==> config.mk <==
export PLATFORM = ihp-sg13g2
export DESIGN_NAME = oled_ssd1306_rx
export DESIGN_NICKNAME = d
export VERILOG_FILES = /design/src/rtl/ssd1306_pkg.sv /design/src/rtl/oled_ssd1306_rx_if.sv /design/src/rtl/spi_slave_rx.sv /design/src/rtl/oled_ssd1306_rx.sv
export SDC_FILE = /design/constraint.sdc
export NUM_CORES = 1
export LEC_CHECK = 0
export BUFFER_PORTS_ARGS = -buffer_cell sg13g2_buf_2
export CAP_MARGIN = 20
export CORE_MARGIN = 20
export CORE_UTILIZATION = 63
export DETAILED_ROUTE_END_ITERATION = 16
export PLACE_DENSITY_LB_ADDON = 0.12
export SYNTH_ARGS = -nofsm -noshare
export SYNTH_HDL_FRONTEND = slang
export SYNTH_HIERARCHICAL = 1
export SYNTH_SLANG_ARGS = --single-unit
==> constraint.sdc <==
create_clock -name clk_i -period 2.7 [get_ports clk_i]
set_input_delay 0.27 -clock clk_i [delete_from_list [all_inputs] [get_ports clk_i]]
set_output_delay 0.27 -clock clk_i [all_outputs]
set_load 0.005 [all_outputs]
==> src/rtl/ssd1306_pkg.sv <==
// Shared constants for the SSD1306-style SPI receiver:
// opcodes, addressing-mode encoding, parser states and reset values.
package ssd1306_pkg;

    typedef enum logic [1:0] {
        MODE_HORIZ = 2'd0,
        MODE_VERT  = 2'd1,
        MODE_PAGE  = 2'd2
    } addr_mode_e;

    typedef enum logic [1:0] {
        ST_IDLE = 2'd0,
        ST_ARG1 = 2'd1,
        ST_ARG2 = 2'd2
    } cmd_state_e;

    localparam logic [7:0] OP_DISP_OFF  = 8'hAE;
    localparam logic [7:0] OP_DISP_ON   = 8'hAF;
    localparam logic [7:0] OP_NORMAL    = 8'hA6;
    localparam logic [7:0] OP_INVERT    = 8'hA7;
    localparam logic [7:0] OP_CONTRAST  = 8'h81;
    localparam logic [7:0] OP_ADDR_MODE = 8'h20;
    localparam logic [7:0] OP_COL_ADDR  = 8'h21;
    localparam logic [7:0] OP_PAGE_ADDR = 8'h22;

    localparam logic [7:0] RST_CONTRAST   = 8'h7F;
    localparam addr_mode_e RST_MODE       = MODE_PAGE;
    localparam logic [6:0] RST_COL_START  = 7'd0;
    localparam logic [2:0] RST_PAGE_START = 3'd0;

endpackage

==> src/rtl/oled_ssd1306_rx_if.sv <==
// Received-byte bundle between the SPI front end and the
// command/data parser.
interface oled_ssd1306_rx_if;
    logic       byte_valid;
    logic [7:0] byte_data;
    logic       dc;

    modport master (output byte_valid, output byte_data, output dc);
    modport slave  (input  byte_valid, input  byte_data, input  dc);
endinterface

==> src/rtl/spi_slave_rx.sv <==
// SPI mode-0 slave front end: input synchronizers, scl edge
// detection and MSB-first byte assembly.
module spi_slave_rx #(
    parameter int SYNC_STAGES = 2
) (
    input  logic               clk_i,
    input  logic               rst_i,
    input  logic               scl_i,
    input  logic               mosi_i,
    input  logic               cs_n_i,
    input  logic               dc_i,
    oled_ssd1306_rx_if.master  rx
);

    logic [SYNC_STAGES-1:0] scl_sync_q, mosi_sync_q, cs_sync_q, dc_sync_q;
    logic                   scl_prev_q, scl_prev_d;
    logic [6:0]             shift_q, shift_d;
    logic [2:0]             cnt_q, cnt_d;
    logic                   valid_q, valid_d;
    logic [7:0]             byte_q, byte_d;
    logic                   dc_q, dc_d;
    logic                   scl_s, mosi_s, cs_s, dc_s, rise;

    always_ff @(posedge clk_i or posedge rst_i) begin
        if (rst_i) begin
            scl_sync_q  <= '0;
            mosi_sync_q <= '0;
            cs_sync_q   <= '1;
            dc_sync_q   <= '0;
            scl_prev_q  <= 1'b0;
            shift_q     <= '0;
            cnt_q       <= '0;
            valid_q     <= 1'b0;
            byte_q      <= '0;
            dc_q        <= 1'b0;
        end else begin
            scl_sync_q  <= {scl_sync_q[SYNC_STAGES-2:0], scl_i};
            mosi_sync_q <= {mosi_sync_q[SYNC_STAGES-2:0], mosi_i};
            cs_sync_q   <= {cs_sync_q[SYNC_STAGES-2:0], cs_n_i};
            dc_sync_q   <= {dc_sync_q[SYNC_STAGES-2:0], dc_i};
            scl_prev_q  <= scl_prev_d;
            shift_q     <= shift_d;
            cnt_q       <= cnt_d;
            valid_q     <= valid_d;
            byte_q      <= byte_d;
            dc_q        <= dc_d;
        end
    end

    assign scl_s  = scl_sync_q[SYNC_STAGES-1];
    assign mosi_s = mosi_sync_q[SYNC_STAGES-1];
    assign cs_s   = cs_sync_q[SYNC_STAGES-1];
    assign dc_s   = dc_sync_q[SYNC_STAGES-1];
    assign rise   = scl_s & ~scl_prev_q;

    always_comb begin
        scl_prev_d = scl_s;
        shift_d    = shift_q;
        cnt_d      = cnt_q;
        valid_d    = 1'b0;
        byte_d     = byte_q;
        dc_d       = dc_q;
        if (cs_s) begin
            cnt_d = '0;
        end else if (rise) begin
            shift_d = {shift_q[5:0], mosi_s};
            cnt_d   = cnt_q + 3'd1;
            if (cnt_q == 3'd7) begin
                valid_d = 1'b1;
                byte_d  = {shift_q, mosi_s};
                dc_d    = dc_s;
            end
        end
    end

    assign rx.byte_valid = valid_q;
    assign rx.byte_data  = byte_q;
    assign rx.dc         = dc_q;

endmodule

==> src/rtl/oled_ssd1306_rx.sv <==
// SSD1306-compatible SPI receiver: command parser, display
// settings and framebuffer write pointer generation.
module oled_ssd1306_rx
    import ssd1306_pkg::*;
#(
    parameter int SYNC_STAGES = 2,
    parameter int COLS        = 128,
    parameter int PAGES       = 8
) (
    input  logic       clk_i,
    input  logic       rst_i,
    input  logic       scl_i,
    input  logic       mosi_i,
    input  logic       cs_n_i,
    input  logic       dc_i,
    output logic       fb_we_o,
    output logic [9:0] fb_addr_o,
    output logic [7:0] fb_data_o,
    output logic       display_on_o,
    output logic       invert_o,
    output logic [7:0] contrast_o
);

    localparam logic [6:0] RST_COL_END  = 7'(COLS - 1);
    localparam logic [2:0] RST_PAGE_END = 3'(PAGES - 1);

    oled_ssd1306_rx_if rx_bus ();

    spi_slave_rx #(.SYNC_STAGES(SYNC_STAGES)) u_rx (
        .clk_i  (clk_i),
        .rst_i  (rst_i),
        .scl_i  (scl_i),
        .mosi_i (mosi_i),
        .cs_n_i (cs_n_i),
        .dc_i   (dc_i),
        .rx     (rx_bus.master)
    );

    cmd_state_e state_q, state_d;
    addr_mode_e mode_q, mode_d;
    logic [7:0] opcode_q, opcode_d;
    logic [6:0] col_q, col_d, col_start_q, col_start_d, col_end_q, col_end_d;
    logic [2:0] page_q, page_d, page_start_q, page_start_d, page_end_q, page_end_d;
    logic       we_q, we_d, disp_q, disp_d, inv_q, inv_d;
    logic [9:0] addr_q, addr_d;
    logic [7:0] data_q, data_d, contrast_q, contrast_d;
    logic [7:0] b;

    assign b = rx_bus.byte_data;

    always_ff @(posedge clk_i or posedge rst_i) begin
        if (rst_i) begin
            state_q      <= ST_IDLE;
            mode_q       <= RST_MODE;
            opcode_q     <= '0;
            col_q        <= '0;
            col_start_q  <= RST_COL_START;
            col_end_q    <= RST_COL_END;
            page_q       <= '0;
            page_start_q <= RST_PAGE_START;
            page_end_q   <= RST_PAGE_END;
            we_q         <= 1'b0;
            addr_q       <= '0;
            data_q       <= '0;
            disp_q       <= 1'b0;
            inv_q        <= 1'b0;
            contrast_q   <= RST_CONTRAST;
        end else begin
            state_q      <= state_d;
            mode_q       <= mode_d;
            opcode_q     <= opcode_d;
            col_q        <= col_d;
            col_start_q  <= col_start_d;
            col_end_q    <= col_end_d;
            page_q       <= page_d;
            page_start_q <= page_start_d;
            page_end_q   <= page_end_d;
            we_q         <= we_d;
            addr_q       <= addr_d;
            data_q       <= data_d;
            disp_q       <= disp_d;
            inv_q        <= inv_d;
            contrast_q   <= contrast_d;
        end
    end

    always_comb begin
        state_d      = state_q;
        mode_d       = mode_q;
        opcode_d     = opcode_q;
        col_d        = col_q;
        col_start_d  = col_start_q;
        col_end_d    = col_end_q;
        page_d       = page_q;
        page_start_d = page_start_q;
        page_end_d   = page_end_q;
        we_d         = 1'b0;
        addr_d       = addr_q;
        data_d       = data_q;
        disp_d       = disp_q;
        inv_d        = inv_q;
        contrast_d   = contrast_q;
        if (rx_bus.byte_valid && rx_bus.dc) begin
            // data always wins: any pending command is dropped
            state_d = ST_IDLE;
            we_d    = 1'b1;
            addr_d  = 10'(page_q) * 10'(COLS) + 10'(col_q);
            data_d  = b;
            unique case (mode_q)
                MODE_HORIZ: begin
                    if (col_q == col_end_q) begin
                        col_d  = col_start_q;
                        page_d = (page_q == page_end_q) ? page_start_q
                                                        : page_q + 3'd1;
                    end else begin
                        col_d = col_q + 7'd1;
                    end
                end
                MODE_VERT: begin
                    if (page_q == page_end_q) begin
                        page_d = page_start_q;
                        col_d  = (col_q == col_end_q) ? col_start_q
                                                      : col_q + 7'd1;
                    end else begin
                        page_d = page_q + 3'd1;
                    end
                end
                default: begin
                    col_d = (col_q == col_end_q) ? col_start_q
                                                 : col_q + 7'd1;
                end
            endcase
        end else if (rx_bus.byte_valid) begin
            unique case (state_q)
                ST_IDLE: begin
                    unique case (1'b1)
                        b == OP_DISP_OFF:    disp_d = 1'b0;
                        b == OP_DISP_ON:     disp_d = 1'b1;
                        b == OP_NORMAL:      inv_d  = 1'b0;
                        b == OP_INVERT:      inv_d  = 1'b1;
                        b[7:3] == 5'b10110:  page_d = b[2:0];
                        b[7:4] == 4'h0:      col_d  = {col_q[6:4], b[3:0]};
                        b[7:4] == 4'h1:      col_d  = {b[2:0], col_q[3:0]};
                        b == OP_CONTRAST || b == OP_ADDR_MODE ||
                        b == OP_COL_ADDR || b == OP_PAGE_ADDR: begin
                            opcode_d = b;
                            state_d  = ST_ARG1;
                        end
                        default: ;
                    endcase
                end
                ST_ARG1: begin
                    state_d = ST_IDLE;
                    unique case (opcode_q)
                        OP_CONTRAST: contrast_d = b;
                        OP_ADDR_MODE: begin
                            if (b[1:0] != 2'b11) mode_d = addr_mode_e'(b[1:0]);
                        end
                        OP_COL_ADDR: begin
                            col_start_d = b[6:0];
                            col_d       = b[6:0];
                            state_d     = ST_ARG2;
                        end
                        OP_PAGE_ADDR: begin
                            page_start_d = b[2:0];
                            page_d       = b[2:0];
                            state_d      = ST_ARG2;
                        end
                        default: ;
                    endcase
                end
                default: begin
                    state_d = ST_IDLE;
                    if (opcode_q == OP_COL_ADDR)  col_end_d  = b[6:0];
                    if (opcode_q == OP_PAGE_ADDR) page_end_d = b[2:0];
                end
            endcase
        end
    end

    assign fb_we_o      = we_q;
    assign fb_addr_o    = addr_q;
    assign fb_data_o    = data_q;
    assign display_on_o = disp_q;
    assign invert_o     = inv_q;
    assign contrast_o   = contrast_q;

endmodule

==> results.yml, run 1 <==
global_route:
  grt_max_degree: 17
  overflow: 0
  grt_pass1_vias: 3022
  grt_pass1_wl_microns: 20100
  antenna_found_initial: 0
  grtUsageTotal: 0.0757
worst_setup_path:
  required_ns: 2.92
  setup.worst_path.end_class: "flip-flop"
  startpoint_type: "flip-flop"
  crit_type: "reg2reg"
  path_max_fanout: 8
  worstPathArrival_ns: 1.78
  max_stage_delay_ns: 0.38
  crit_path_cell_trace: "inv_1 > nor3_1 > a21oi_1 > nor4_1 > nor2b_1 > mux2_1"
  crit_path_top_delay_cell: "nor2b_1"
power_and_ir_drop:
  p_int_mw: 2.55
  peakVddDrop_v: 0.00320
  p_comb_frac: 0.019
  power_frac_seq: 0.703
  swShare: 0.139
  p_switching_mw: 0.412
  power.leakage_nw: 268
  clkPwrFrac: 0.277
  power.density_nw_per_um2: 330
layout:
  fill_cells: 526
  diodes: 0
  drive_above_1_share: 0.134
  syn_to_final_growth_pct: 11.1
  nNetsFinal: 459
  utilization: 0.726
timing:
  drv_fanout: 1
  relSlewSlack: 0.812
  setup_tns_ns: 0
  hold_slack_ns: 0.0397
  rsz0062_at_grt: "no"
  hold_viol_final: 0
  finClkSkew_ns: 0.00415
  fmax_mhz: 643
  period_share: 0.576
  drv_slew: 0
  period_needed_ns: 1.56
  worst_pin_slew_ns: 0.472
  setup_viol: 0
cts:
  cts_made_buffers: 17
  htreeDepth: 4
  clock_latency_ns: 0.34
  clkSinkCount: 100
  cts_setup_buffers: 0
  clockRootBuffer: "buf_4"
  clk_path_buf_depth: 2
  clk_pin_slew_ns: 0.04
  cts_tree: "built"
run_status:
  violations: "max-fanout violations"
  status: "finished with violations"
logic_synthesis:
  synth_area_sq_um: 8080
  syn_avg_cell_area_sq_um: 21.2
  ys_seq_area_frac: 0.606
  netlist-cell-type-count: 32
  synthFlopType: "dfrbpq_1"
  synth_seq_cells: 100
  synth_cells: 381
  yosys_warnings: 4
  synthesis.nets: 387
placed_design:
  port_buffers: 34
  hpwlAfterDp_microns: 9550
  gp_congestion: 0.494
die:
  die_x_microns: 153
  nWellTaps: 0
  rows: 29
  dieHeight_microns: 153
  coreArea_sq_um: 12400
  die_area_sq_um: 23500
  pin_count: 35
  start_util: 0.654
detailed_routing:
  vias_per_cell: 6.46
  wl_metal3_microns: 5740
  wl_microns: 12800
  dr_wl_metal4_microns: 255
  drt_first_pass_iters: 4
  vias: 2992
  drc_errors: 0
  initialDrtViolationCount: 130
  avgRoutedWirePerCell_microns: 27.7
  metal2_length_microns: 6850
  detail-route-antenna-nets: 0
worst_hold_path:
  hp-class: "in2reg"
run:
  maxCapViolations: 0
[synth_stat cells (5+ instances only)]
cell	instances	area (sq um)
nor2_1	9	65.3
a21oi_1	6	54.4
nand3_1	8	72.6
nor2b_1	14	127
nand4_1	5	54.4
nor4_1	7	76.2
dfrbpq_1	100	4900
nand2_1	33	240
buf_1	15	109
inv_1	20	109
nor3_1	9	81.6
mux2_1	52	943
xor2_1	14	203
mux2_2	7	140
and2_1	9	81.6
o21ai_1	34	308
xnor2_1	6	87.1
a221oi_1	5	72.6
[area by class of cell]
type,instances,area (sq um),area share
Multi-Input combinational cell,243,2910,0.324
Inverter,20,109,0.0121
Timing Repair Buffer,71,604,0.0673
Clock buffer,17,392,0.0437
Clock inverter,12,65.3,0.00728
Sequential cell,100,4900,0.546
[repair_timing]
item | in CTS | in global routing
resized for setup | 0 | 0
hold buffers | 0 | 3
endpoints found under the hold margin | 0 | 3
[worst paths after layout]
kind,startpoint,to,slack [ns],depth (start not counted)
setup / recovery,u_rx/rx.byte_data[0],opcode_q[5],1.14,6
hold / removal,cs_n_i,u_rx/cs_sync_q[0],0.04,2
setup reg to reg,u_rx/rx.byte_data[0],opcode_q[5],1.14,6
hold reg to reg,u_rx/dc_sync_q[0],u_rx/dc_sync_q[1],0.19,0
max in group asynchronous,rst_i,fb_addr_o[6],1.75,5
min in group asynchronous,rst_i,invert_o,0.26,2
[kinds of logic (layout without fill, tap and decap cells)]
group           after synthesis  in the layout  share of synthesized area
flops                       100            100                      0.606
mux                          59             59                      0.134
compound gates               51             51                     0.0624
buf+inv                      38            120                     0.0339
xor+xnor                     20             20                     0.0359
simple gates                113            113                      0.128
[power groups by stage]
stage                     sequential [mW]  combinational [mW]  clock [mW]
final                                2.08              0.0575       0.822
after global routing                 2.09              0.0642       0.889
after CTS                            2.08              0.0559       0.834
after detailed placement             2.11              0.0549           0
after global placement               2.10              0.0531           0
after floorplan                      2.10              0.0400           0
[per-layer routing]
layer,part of all wire,track usage,vias to the layer above
Metal1,-,-,1556
Metal2,0.53,0.189,1389
Metal3,0.45,0.122,47
Metal4,0.020,0.000388,0
Metal5,0,0,-
[critical path, delay by kind of cell (launching register included)]
family / cells / cell delay (ns)
buffers and inverters: 1 / 0.13
multiplexers: 1 / 0.24
AND/OR/NAND/NOR: 3 / 0.67
flip-flops: 1 / 0.31
AO/OA/AOI/OAI: 1 / 0.09
[placed cells by master (no fill, tap or decap), drive strengths merged, types with 6 or more instances in the layout]
| master | n |
|---|---|
| inv | 32 |
| dfrbpq | 100 |
| nor2b | 15 |
| xnor2 | 6 |
| mux2 | 59 |
| nor3 | 9 |
| and2 | 9 |
| buf | 85 |
| nor2 | 10 |
| o21ai | 34 |
| nand3 | 8 |
| a21oi | 6 |
| nor4 | 8 |
| xor2 | 14 |
| nand2 | 34 |
[flip-flops by register name (all words and copies together) (netlist names), 7 cells and up]
signal and cells:
u_rx/shift_q 7, col_q 7, fb_data_o 8, fb_addr_o 10, opcode_q 8, contrast_o 8, u_rx/rx.byte_data 8, col_end_q 7
col_start_q 7
[stage by stage]
stage	cells	worst slack (ns)	total power, mW	area, sq um
after detailed placement	431	1.14	2.16	8470
after CTS	460	1.13	2.97	8930
after global placement	431	1.20	2.16	8470
final	463	1.14	2.96	8980
after global routing	463	0.989	3.04	8980
after floorplan	381	0.984	2.14	8080
Power figures use the tool's default switching activity.
==> run 2: changes to the inputs <==
--- a/config.mk
+++ b/config.mk
@@ -5,10 +5,11 @@
 export SDC_FILE = /design/constraint.sdc
 export NUM_CORES = 1
 export LEC_CHECK = 0
+export ABC_AREA = 1
 export BUFFER_PORTS_ARGS = -buffer_cell sg13g2_buf_2
 export CAP_MARGIN = 20
 export CORE_MARGIN = 20
-export CORE_UTILIZATION = 63
+export CORE_UTILIZATION = 59
 export DETAILED_ROUTE_END_ITERATION = 16
 export PLACE_DENSITY_LB_ADDON = 0.12
 export SYNTH_ARGS = -nofsm -noshare
==> constraint.sdc (replaced) <==
create_clock -name clk_i -period 1.6 [get_ports clk_i]
set_input_delay 0.16 -clock clk_i [delete_from_list [all_inputs] [get_ports clk_i]]
set_output_delay 0.16 -clock clk_i [all_outputs]
set_load 0.005 [all_outputs]
==> results.yml, run 2 <==
run_status:
  status: "finished with violations"
  violations: "max-fanout violations"
placed_design:
  dpl_cell_area_sq_um: 8750
  port_buffers: 34
  gp_congestion: 0.493
  post-place-cells: 565
  hpwlAfterDp_microns: 10800
timing:
  period_needed_ns: 1.28
  drv_slew: 0
  rsz0062_at_grt: "no"
  period_share: 0.801
  drv_fanout: 1
  relSlewSlack: 0.874
  setup_tns_ns: 0
  setup_viol: 0
  fmax_mhz: 780
  finClkSkew_ns: 0.00290
  worst_pin_slew_ns: 0.315
  hold_viol_final: 0
power_and_ir_drop:
  swShare: 0.140
  clkPwrFrac: 0.282
  peakVddDrop_v: 0.0126
  power_frac_seq: 0.700
  p_int_mw: 4.23
  power.density_nw_per_um2: 531
  power.leakage_nw: 307
  p_comb_frac: 0.017
  p_switching_mw: 0.688
  power.total_mw: 4.92
logic_synthesis:
  synth.most_common_cell: "nand2_1"
  synthTopCellsByArea: "dfrbpq_1 59%, nand2_1 12%, o21ai_1 6.4%"
  yosys_warnings: 4
  synth_area_sq_um: 8300
  synth_cells: 509
  ys_seq_area_frac: 0.590
  netlist-cell-type-count: 25
  synth.top_cell.area_share: 0.590
  synth_top_cell_by_area: "dfrbpq_1"
  synth_seq_cells: 100
  synthFlopType: "dfrbpq_1"
  syn_avg_cell_area_sq_um: 16.3
  synthesis.nets: 515
  synth_common_cells: "133 x nand2_1, 100 x dfrbpq_1, 59 x o21ai_1, 49 x inv_1, 40 x nand3_1"
worst_setup_path:
  reg2reg_from: "u_rx/rx.byte_data[6]"
  reg2reg_depth: 8
  path_max_fanout: 8
  crit_type: "reg2reg"
  crit_path_top_delay_cell: "dfrbpq_1"
  worstPathArrival_ns: 1.49
  startpoint_type: "flip-flop"
  crit_family: "simple AND/OR/NAND/NOR gates"
  worst_path_most_repeated_cell: "nor2_1"
  worst-path-buf-inv: 2
  setup.worst_path.end_class: "flip-flop"
  required_ns: 1.81
  crit_path_cell_trace: "nor2_1 > inv_1 > o21ai_1 > nand2_1 > nor2_2 > buf_1 > nor2_1 > a21oi_1"
  r2r-end: "opcode_q[7]"
  r2r_slack_ns: 0.32
  max_stage_delay_ns: 0.29
run:
  maxCapViolations: 0
die:
  nWellTaps: 0
  start_util: 0.620
  dieHeight_microns: 159
  rows: 30
  coreArea_sq_um: 13400
  die_x_microns: 159
  die_area_sq_um: 25200
  pin_count: 35
cts:
  cts_made_buffers: 17
  clkSinkCount: 100
  clk_path_buf_depth: 2
  cts_tree: "built"
  cts_resized: 0
  clockRootBuffer: "buf_4"
  clock_latency_ns: 0.34
  htreeDepth: 4
  clk_pin_slew_ns: 0.04
  cts_setup_buffers: 0
detailed_routing:
  metal2_length_microns: 7750
  initialDrtViolationCount: 212
  drt_first_pass_iters: 4
  wl_microns: 14000
  drc_errors: 0
  vias_per_cell: 5.94
  wl_metal3_microns: 5620
  detail-route-antenna-nets: 0
  vias: 3555
  avgRoutedWirePerCell_microns: 23.5
  dr_wl_metal4_microns: 642
layout:
  largest_reg_flops: 10
  nNetsFinal: 594
  diodes: 0
  mostFrequentLayoutCells: "133 x nand2_1, 100 x dfrbpq_1, 60 x inv_1"
  final_common_cell: "nand2_1"
  stdcell_count: 598
  syn_to_final_growth_pct: 11.6
  post-route-cell-area_sq_um: 9270
  drive_above_1_share: 0.120
global_route:
  grt_pass1_wl_microns: 22800
  grtUsageTotal: 0.0783
  grt_pass1_vias: 3537
  grt_max_degree: 17
  overflow: 0
  antenna_found_initial: 0
worst_hold_path:
  hp-class: "in2async"
run 2: changes by cell type after synthesis, sizes merged, moves of 6 or more:
| cell | before | now |
|---|---|---|
| o21ai | 34 | 59 |
| nor2b | 15 | 9 |
| mux2 | 59 | 5 |
| nand3 | 8 | 40 |
| and2 | 9 | 3 |
| nor4 | 8 | 1 |
| nand2 | 34 | 139 |
| inv | 20 | 53 |
| a21oi | 6 | 16 |
| nor2 | 10 | 39 |
run 2: worst max-delay path by stage:
stage	startpoint	slack, ns	depth (start not counted)	to
final	u_rx/rx.byte_data[6]	0.32	8	opcode_q[7]
after global routing	u_rx/rx.byte_data[6]	0.19	7	col_q[0]
after CTS	u_rx/rx.byte_data[6]	0.34	8	opcode_q[7]
after detailed placement	u_rx/rx.byte_data[6]	0.35	8	opcode_q[7]
after global placement	u_rx/rx.byte_data[6]	0.38	7	col_q[0]
after floorplan	col_q[4]	0.61	7	page_q[0]
run 2: cell type report:
| type | count | area (sq um) |
|---|---|---|
| multi-input cells | 342 | 2980 |
| repair buffers | 74 | 637 |
| clock buffers | 17 | 392 |
| clock inverters | 12 | 65.3 |
| flip-flops and latches | 100 | 4900 |
| inverters | 53 | 298 |
| fillers | 628 | 4120 |
run 2: repair_timing:
action                     CTS  global route
hold endpoints to repair     4             0
hold buffers                 4             0
setup endpoints to repair    0             0
run 2: kinds of logic after synthesis:
group | Yosys count | share of synthesized area
simple gates | 245 | 0.238
flops | 100 | 0.590
compound gates | 78 | 0.0859
buf+inv | 67 | 0.0511
xor+xnor | 14 | 0.0245
mux | 5 | 0.0109
run 2: through the flow:
stage | setup slack (ns) | utilization | hold WS, ns
after detailed placement | 0.347 | 0.653 | 0.186
after global placement | 0.383 | 0.653 | 0.185
after global routing | 0.189 | 0.692 | 0.0736
final | 0.318 | 0.692 | 0.0963
after floorplan | 0.612 | - | 0.184
after CTS | 0.335 | 0.692 | 0.0894
run 2: metal layers:
| layer | GRT usage | up-vias | part of all wire |
|---|---|---|---|
| Metal2 | 0.211 | 1580 | 0.55 |
| Metal5 | 0 | - | 0.0019 |
| Metal4 | 0.000715 | 3 | 0.046 |
| Metal3 | 0.113 | 86 | 0.40 |
| Metal1 | - | 1886 | - |
run 2: power by group through the flow:
stage               clock, mW  combinational, mW  sequential, mW
floorplan                   0             0.0515            3.48
global placement            0             0.0755            3.48
detailed placement          0             0.0811            3.49
CTS                      1.42             0.0871            3.45
global route             1.52             0.0959            3.45
finish                   1.39             0.0854            3.45
==> run 3: changes to the inputs <==
--- a/config.mk
+++ b/config.mk
@@ -5,7 +5,7 @@
 export SDC_FILE = /design/constraint.sdc
 export NUM_CORES = 1
 export LEC_CHECK = 0
-export ABC_AREA = 1
+export ABC_AREA = 0
 export BUFFER_PORTS_ARGS = -buffer_cell sg13g2_buf_2
 export CAP_MARGIN = 20
 export CORE_MARGIN = 20
==> constraint.sdc (replaced) <==
create_clock -name clk_i -period 1.3 [get_ports clk_i]
set_input_delay 0.13 -clock clk_i [delete_from_list [all_inputs] [get_ports clk_i]]
set_output_delay 0.13 -clock clk_i [all_outputs]
set_load 0.005 [all_outputs]
==> results.yml, run 3 (synthesis results as in run 1) <==
timing:
  period_share: 0.965
  layout_setup_ws_ns: 0.0450
  drv_fanout: 1
  relSlewSlack: 0.904
  worst_pin_slew_ns: 0.240
  fmax_mhz: 797
  hold_viol_final: 0
  finClkSkew_ns: 0.00581
  drv_slew: 0
  period_needed_ns: 1.26
  rsz0062_at_grt: "yes"
  setup_viol: 0
detailed_routing:
  initialDrtViolationCount: 144
  detail-route-antenna-nets: 0
  avgRoutedWirePerCell_microns: 26.2
  drt_first_pass_iters: 4
  drc_errors: 0
  vias_per_cell: 6.28
  vias: 3171
  wl_microns: 13200
placed_design:
  port_buffers: 34
  place_ws_ns: -0.00276
  gp_congestion: 0.492
  post-place-cells: 466
  hpwlAfterDp_microns: 9760
cts:
  clockRootBuffer: "buf_4"
  clk_path_buf_depth: 2
  cts_tree: "built"
  clock_latency_ns: 0.33
  clkSinkCount: 100
  htreeDepth: 4
  cts_made_buffers: 17
  clk_pin_slew_ns: 0.04
run_status:
  status: "finished with violations"
  violations: "max-fanout violations"
layout:
  multiInputGateArea_sq_um: 2940
  final_common_cell: "dfrbpq_1"
  diodes: 0
  regArea_sq_um: 4910
  largest_reg_flops: 10
  mostFrequentLayoutCells: "94 x dfrbpq_1, 60 x buf_1, 52 x mux2_1"
  syn_to_final_growth_pct: 16.5
  nNetsFinal: 501
  drive_above_1_share: 0.180
  stdcell_count: 505
  fill_cells: 594
  utilization: 0.712
global_route:
  metal3_usage: 0.124
  grt_pass1_wl_microns: 21400
  grt_util_metal2: 0.189
  busiest_layer: "Metal2"
  grt_pass1_vias: 3321
  overflow: 0
  antenna_found_initial: 0
  grtUsagemetal4: 0
  grt_max_degree: 17
  grtUsageTotal: 0.0763
power_and_ir_drop:
  power.density_nw_per_um2: 655
  power.total_mw: 6.16
  power.leakage_nw: 299
  peakVddDrop_v: 0.00718
worst_setup_path:
  worstPathArrival_ns: 1.47
  setup.worst_path.end_class: "flip-flop"
  crit_type: "reg2reg"
  r2r_slack_ns: 0.04
  startpoint_type: "flip-flop"
  path_max_fanout: 3
  required_ns: 1.51
  reg2reg_depth: 6
run:
  maxCapViolations: 0
die:
  start_util: 0.611
  rows: 30
  pin_count: 35
  nWellTaps: 0
  die_area_sq_um: 24700
  die_x_microns: 157
  coreArea_sq_um: 13200
  dieHeight_microns: 157
worst_hold_path:
  hp-class: "in2async"
==> run 3: power breakdown <==
part	switching (mW)	internal, mW
sequential	0.0455	4.28
clock	0.756	0.956
combinational	0.0577	0.0672
==> run 3: worst paths after layout <==
kind                                    from                 to
max                              opcode_q[4]          page_q[2]
min                                    rst_i    u_rx/shift_q[3]
min reg2reg                u_rx/dc_sync_q[0]  u_rx/dc_sync_q[1]
min in group clk_i         u_rx/dc_sync_q[0]  u_rx/dc_sync_q[1]
max in group asynchronous              rst_i         state_q[0]
max reg2reg                      opcode_q[4]          page_q[2]
==> run 3: layer usage <==
layer	vias up	wire length, microns
Metal4	0	402
Metal5	-	0
Metal2	1463	7090
Metal1	1639	-
Metal3	69	5730
==> run 3: layout make-up <==
type	count	share of cell area
Sequential cell	100	0.522
Timing Repair Buffer	113	0.106
Inverter	20	0.0118
Clock inverter	12	0.00694
Clock buffer	17	0.0416
Multi-Input combinational cell	243	0.312
==> run 3: worst max-delay path: stages (launching register included) <==
cell and delay (ns):
dfrbpq_2 0.19, nor4_2 0.20, nand3_1 0.12, a221oi_1 0.20
o21ai_1 0.15, buf_2 0.13, mux2_2 0.14
==> run 3: metrics by stage <==
step / cell area, sq um / hold slack [ns] / setup TNS (ns)
after floorplan: 8080 / 0.162 / 0
after global placement: 8770 / 0.185 / -0.0215
after detailed placement: 8770 / 0.185 / -0.00452
after CTS: 9300 / 0.0570 / 0
after global routing: 9410 / 0.0422 / -0.0757
final: 9410 / 0.0684 / 0
==> run 3: timing repair <==
| action | CTS | global route |
|---|---|---|
| pin swaps | 1 | 11 |
| endpoints found under the hold margin | 4 | 0 |
| setup buffers | 0 | 6 |
| resized for setup | 1 | 18 |
| endpoints found under the setup margin | 3 | 39 |
| hold buffers | 4 | 0 |
